--- config.mk ---
export PLATFORM = ihp-sg13g2
export DESIGN_NAME = accel_buffer_loader
export DESIGN_NICKNAME = d
export VERILOG_FILES = /design/src/rtl/accel_buffer_loader.sv
export SDC_FILE = /design/constraint.sdc
export NUM_CORES = 2
export LEC_CHECK = 0
export ABC_CLOCK_PERIOD_IN_PS = 4019
export BUFFER_PORTS_ARGS = -buffer_cell sg13g2_buf_2
export CAP_MARGIN = 40
export CELL_PAD_IN_SITES_DETAIL_PLACEMENT = 1
export CELL_PAD_IN_SITES_GLOBAL_PLACEMENT = 1
export CORE_UTILIZATION = 50
export DETAILED_ROUTE_END_ITERATION = 8
export PLACE_DENSITY_LB_ADDON = 0.15
export SLEW_MARGIN = 20
export SYNTH_ARGS = -nofsm -noshare
export SYNTH_HDL_FRONTEND = slang
export SYNTH_SLANG_ARGS = --single-unit
--- constraint.sdc ---
create_clock -name clk -period 4.02 [get_ports clk]
set_clock_uncertainty 0.05 [all_clocks]
set_input_delay 0.201 -clock clk [delete_from_list [all_inputs] [get_ports clk]]
set_output_delay 0.201 -clock clk [all_outputs]
set_load 0.1 [all_outputs]
--- src/rtl/accel_buffer_loader.sv ---
// Memory fetch engine that fills a local buffer with load_len words for the PE.
// The PE reads the buffer through a registered read port and hands it back with buf_release.
module accel_buffer_loader #(
    parameter int unsigned ADDR_W  = 16,
    parameter int unsigned DATA_W  = 16,
    parameter int unsigned DEPTH   = 256,
    parameter int unsigned MAX_OUT = 4,
    localparam int unsigned IDX_W  = $clog2(DEPTH),
    localparam int unsigned LEN_W  = $clog2(DEPTH) + 1
) (
    input  logic              clk,
    input  logic              rst,
    input  logic              load_start,
    input  logic [ADDR_W-1:0] base_addr,
    input  logic [LEN_W-1:0]  load_len,
    output logic              mem_req,
    output logic [ADDR_W-1:0] mem_addr,
    input  logic              mem_gnt,
    input  logic              mem_rvalid,
    input  logic [DATA_W-1:0] mem_rdata,
    input  logic              rd_en,
    input  logic [IDX_W-1:0]  rd_idx,
    output logic [DATA_W-1:0] rd_data,
    input  logic              buf_release,
    output logic              buf_full,
    output logic              busy,
    output logic              proto_err
);

    localparam int unsigned OUT_W = 4;

    typedef enum logic [1:0] {
        StIdle,
        StFetch,
        StDrain,
        StFull
    } state_e;

    state_e state_q, state_d;

    logic [ADDR_W-1:0] base_q;
    logic [LEN_W-1:0]  len_q;
    logic [LEN_W-1:0]  issue_q, issue_d;
    logic [LEN_W-1:0]  wr_q, wr_d;
    logic [OUT_W-1:0]  out_q, out_d;

    logic [DATA_W-1:0] buffer [DEPTH];

    logic len_ok;
    logic in_flight;
    logic issue_fire;
    logic rsp_ok;
    logic rsp_bad;
    logic start_acc;
    logic start_err;

    assign mem_addr = base_q + ADDR_W'(issue_q);

    always_comb begin
        len_ok     = (load_len != '0) && (load_len <= LEN_W'(DEPTH));
        in_flight  = (state_q == StFetch) || (state_q == StDrain);
        mem_req    = (state_q == StFetch) && (issue_q < len_q) && (out_q < OUT_W'(MAX_OUT));
        issue_fire = mem_req & mem_gnt;
        // A response is only legal when it matches a request still in flight.
        rsp_ok     = mem_rvalid && in_flight && (out_q != '0);
        rsp_bad    = mem_rvalid && !rsp_ok;

        issue_d = issue_q + LEN_W'(issue_fire);
        wr_d    = wr_q + LEN_W'(rsp_ok);
        out_d   = out_q + OUT_W'(issue_fire) - OUT_W'(rsp_ok);

        start_acc = load_start && len_ok &&
                    ((state_q == StIdle) || ((state_q == StFull) && buf_release));
        start_err = load_start && !start_acc;

        state_d = state_q;
        unique case (state_q)
            StIdle: begin
                if (start_acc) begin
                    state_d = StFetch;
                end
            end
            StFetch: begin
                if (issue_d == len_q) begin
                    state_d = StDrain;
                end
            end
            StDrain: begin
                if (wr_d == len_q) begin
                    state_d = StFull;
                end
            end
            StFull: begin
                if (start_acc) begin
                    state_d = StFetch;
                end else if (buf_release) begin
                    state_d = StIdle;
                end
            end
            default: state_d = StIdle;
        endcase
    end

    always_ff @(posedge clk or posedge rst) begin
        if (rst) begin
            state_q   <= StIdle;
            base_q    <= '0;
            len_q     <= '0;
            issue_q   <= '0;
            wr_q      <= '0;
            out_q     <= '0;
            buf_full  <= 1'b0;
            busy      <= 1'b0;
            proto_err <= 1'b0;
        end else begin
            state_q <= state_d;
            if (start_acc) begin
                base_q  <= base_addr;
                len_q   <= load_len;
                issue_q <= '0;
                wr_q    <= '0;
                out_q   <= '0;
            end else begin
                issue_q <= issue_d;
                wr_q    <= wr_d;
                out_q   <= out_d;
            end
            buf_full <= (state_d == StFull);
            busy     <= (state_d == StFetch) || (state_d == StDrain);
            if (start_err || rsp_bad) begin
                proto_err <= 1'b1;
            end
        end
    end

    // Storage has no reset so it maps onto a plain RAM.
    always_ff @(posedge clk) begin
        if (rsp_ok) begin
            buffer[wr_q[IDX_W-1:0]] <= mem_rdata;
        end
    end

    always_ff @(posedge clk or posedge rst) begin
        if (rst) begin
            rd_data <= '0;
        end else if (rd_en) begin
            rd_data <= buffer[rd_idx];
        end
    end

endmodule

# Word level (Yosys, flattened, before mapping)
# Memories as Yosys holds them, arrays and structs flattened. A register that Yosys moved wholly into a read port is not among the register bits.
# Index checks and enable logic that the tools add are counted.
# totals
ff_bits	52
ramBits	4096
word_cells	57
n_memories	1
# memory_table
memory	depth	word_bits	rd	rd_ports_with_merged_regs	write_ports	line	rtl
buffer	256	16	1	1	1	47	logic [DATA_W-1:0] buffer [DEPTH];
# classes
addsub	5
order_cmp	3
n_eq_ne	8
mux	11
bitwise_logic	1
reduce_logical	19
# op_table
operator	count
$add 9x1->9	2
$eq 9x9->1	2
$mux 9	2
$add 16x9->16	1
$logic_and 1x1->1	10
$mux 2	5
$le 9x9->1 const B	1
$lt 9x9->1	1
$reduce_bool 9->1	1
$eq 2x2->1 const B	4
$pmux 2 s4	1
$add 4x1->4	1
$eq 2x1->1 const B	2
$logic_or 1x1->1	4
$lt 4x3->1 const B	1
$mux 4	1
$reduce_bool 4->1	1
$sub 4x1->4	1
$logic_not 1->1	2
$logic_not 2->1	1
$mux 1	2
$and 1x1->1	1

# Depth between registers and ports, before layout
# logic_depth
word_depth	10
ltp_mapped	15
depth_no_buf	9

# Worst setup path after synthesis
# OpenSTA, ideal clock, no wires.
# synth_path
path_type	register to output
startpoint	register issue_q[0]
endpoint	output port mem_addr[15]
t_arrival_ps	1840
t_required_ps	3769
setup_slack_ps	1929
path_stages_with_launch	12
n_path_buf	2
cell_sequence	dfrbpq_1 -> buf_4 -> nand2_1 -> o21ai_1 -> nand4_1 -> a22oi_1 -> nor3_2 -> a221oi_1 -> nand3b_1 -> buf_2 -> nand4_1 -> xnor2_1
# synth_via
elab_chain_cells	1
# synth_lines
element	line	rtl
start: declaration	43	logic [LEN_W-1:0] issue_q, issue_d;
start signal: assignment	124	issue_q <= issue_d;
$add 16x9->16	57	assign mem_addr = base_q + ADDR_W'(issue_q);
end: declaration	17	output logic [ADDR_W-1:0] mem_addr,
# No other way between the ends.

# Worst setup path after layout
# layout_path
startpoint	register state_q[0]
endpoint	memory buffer[113][9]
# layout_via
elab_chain_cells	6
elab_cells_between_ends	7
classes_between	eq/ne (2); mux (2); reduce/logical (3)
# layout_lines
element	line	rtl
start: declaration	39	state_e state_q, state_d;
start signal: assignment	106	state_q <= StIdle;
start signal: assignment	116	state_q <= state_d;
$eq 2x1->1 or $eq 2x2->1 (tied branches)	61	in_flight = (state_q == StFetch) || (state_q == StDrain);
$logic_or 1x1->1 (*)	61	
$logic_and 1x1->1 (*) (2 in series)	65	rsp_ok = mem_rvalid && in_flight && (out_q != '0);
$mux 1 (*)	138	if (rsp_ok) begin
$mux 1 (implied by the code) (*)	139	buffer[wr_q[IDX_W-1:0]] <= mem_rdata;
end: declaration	47	
# Mark *: on every way between the ends. The rest lies on a longest branch, timed or not.

==> flow_summary.ini <==
[detailed_routing]
routed_via_density = 6.262
vias = 110641
final_antenna_net_count = 0
wl_um = 799000
routedWlPerCell_um = 45.22
drc = 0
first_iter_violations = 5704
dr.pass1.iters = 5

[critical_path]
cp-start-kind = flop
cp.required_ps = 4420
end_kind = flop
reg2reg_setup_slack_ps = 390
crit_type = reg -> reg
cp_max_fo = 12
arrival_ps = 4030

[layout]
filler_cell_count = 37842
area_growth_pct = 17.46
layout-drive-gt1-share_pct = 6.386
final_area_um2 = 417300
finalNetCount = 17697

[run_status]
status = finished with violations
violations = max-fanout violations

[power]
p_leak_nw = 19570
p_total_w = 0.1079
pwr-share-comb_pct = 7.6
power_frac_seq_pct = 55.8
peakVddDrop_uv = 8395
swShare_pct = 17.29
p_per_area_nw_per_um2 = 258.6
switching_power_w = 0.01866
internal-power_w = 0.08924
p_clk_share_pct = 36.7

[yosys]
yosysWarnings = 1
synth_top_area_cell = dfrbpq_1
syn_area_um2 = 355300
netlist_instances = 12212
syn_area_per_cell_um2 = 29.09
yosys-top-cells-area = dfrbpq_1, mux2_1, mux4_1, buf_8, buf_4
synth-main-ff-cell = dfrbpq_1
synth.most_common_cell = mux2_1
synth_top_area_share_pct = 57.42
synth_cell_types = 38
ys_seq_area_share_pct = 57.42
ys_top_cells_by_count = mux2_1, dfrbpq_1, mux4_1, buf_1, buf_4
ys_ff_latch = 4164

[die]
die_y_um = 878.0
fp.dieArea_um2 = 770800
tap_cells = 0
core_um2 = 706900
fp.dieW_um = 878.0
io_pins = 92
start_util_pct = 50.26
fp-row-count = 222

[timing]
slew_violations = 0
hold_viol_final = 0
layout_min_cycle_time_ps = 3635
max_slew_margin_pct = 59.09
drv_fanout = 7
tightest_slew_ps = 1026
setup_viol = 0
fmax_mhz = 275.1
setup_tns_ps = 0
period_share_pct = 90.42
rsz0062_at_grt = no

[grt]
grtUsageTotal_pct = 13.05
grt_max_degree = 17
grt_pass1_wl_um = 1123000
antenna_found_initial = 34
grt_pass1_vias = 123558
grt_overflow = 0

[placed_design]
numPortBuffers = 91
hpwl_um = 608400
dpl_cell_area_um2 = 382800
gp_congestion = 0.4689

[clock_tree]
cts.reportedPaths.clkPinSlew_ps = 30
cts_buffers = 718
clockBufferDepth = 5
htree_levels = 7
clkLatencyLatePin_ps = 570
cts_setup_buffers = 0
cts.sinks = 4164
cts_root_buf = buf_16
tritoncts = built

[hold_path]
hold_path.class = in -> reg

[run]
maxCapViolations = 0
[power groups by stage]
stage	clock network, W	registers, W	logic, W
finish	0.0396	0.0602	0.00817
global route	0.0411	0.0603	0.00874
CTS	0.0396	0.0602	0.00812
detailed placement	0	0.0607	0.00798
global placement	0	0.0606	0.00789
floorplan	0	0.0602	0.00595
[per-layer routing]
| metal | wire length [um] | track usage [%] | vias to the layer above |
|---|---|---|---|
| Metal5 | 1211 | 0.03832 | - |
| Metal4 | 16660 | 0.3396 | 39 |
| Metal3 | 374200 | 22.44 | 1399 |
| Metal2 | 407000 | 29.93 | 52733 |
| Metal1 | - | - | 56470 |
[final timing paths]
path	start	end	cells past startpoint
max	state_q[0]	buffer[113][9]	8
min	mem_rdata[0]	buffer[133][0]	3
max reg2reg	state_q[0]	buffer[113][9]	8
min reg2reg	buffer[105][9]	buffer[105][9]	1
max in group asynchronous	rst	wr_q[8]	6
min in group asynchronous	rst	wr_q[4]	3
[flip-flops by register name, summed over array words and instances (netlist names)]
register and count:
base_q 16, buf_full 1, buffer 4096, busy 1, issue_q 9, len_q 9, out_q 4, proto_err 1
rd_data 16, state_q 2, wr_q 9
[cell families after synthesis]
kind of cell	after synthesis	share of synthesized area (%)
AOI/OAI and AO/OA	296	0.8354
xor gates and xnor gates	50	0.2043
buffers and inverters	1526	5.149
DFF	4164	57.42
muxes	5415	34.63
other	1	0.002043
and+or+nand+nor	760	1.769
[placed cells by master, fill, tap and decap left out, types with 4 or more instances in the layout]
master	synthesis	routed
nor2_1	332	332
nand2b_1	88	88
nand3_1	63	63
mux2_1	4174	4174
inv_1	33	33
nand4_1	20	20
nor4_1	10	10
dlygate4sd3_1	0	88
buf_4	361	50
xor2_1	14	14
nor3_1	21	21
dfrbpq_1	4164	4164
buf_8	244	17
antennanp	0	19
and3_1	9	9
a21oi_1	73	73
mux4_1	1241	1241
tiehi	1	4096
buf_2	329	314
xnor2_1	36	36
o21ai_1	131	131
buf_16	2	728
nand3b_1	4	4
nor2b_1	55	55
and2_1	16	16
or2_1	9	9
nor3_2	4	4
nand2_1	110	110
or3_1	4	4
a22oi_1	55	55
a221oi_1	26	26
buf_1	557	1637
a21o_1	9	9
nor2_2	8	8
[critical path, cell delays in order (launching register included)]
cell,delay [ps]
dfrbpq_1,260
xor2_1,240
nand3_1,290
nor3_2,840
nand2_1,480
buf_1,240
nor2_1,570
buf_2,310
mux2_1,200
[what timing repair did]
item	CTS	global route
hold buffers	88	0
gates resized for setup	0	0
hold endpoints to repair	204	0
[stage by stage]
step                      utilization, %  setup WS [ps]  hold WS [ps]  cells
final                              59.04          385.2         232.6  17668
after detailed placement           54.15          417.0         259.1  16833
after global routing               59.02          260.3         6.696  17649
after global placement             54.14          461.0         257.6  16831
after floorplan                        -           1929         246.6  16307
after CTS                          59.02          372.2         29.98  17649
[final cells by class]
type / count / area [um2] / area share, %
inverter: 33 / 179.6 / 0.04304
clock buffer: 727 / 32980 / 7.902
tie: 4096 / 29730 / 7.123
timing repair buffer: 2107 / 17340 / 4.155
multi-input combinational: 6521 / 133000 / 31.87
antenna: 19 / 103.4 / 0.02478
sequential: 4164 / 204000 / 48.88
clock inverter: 1 / 10.89 / 0.002609
Note: power is estimated with default switching activity, not from simulation.
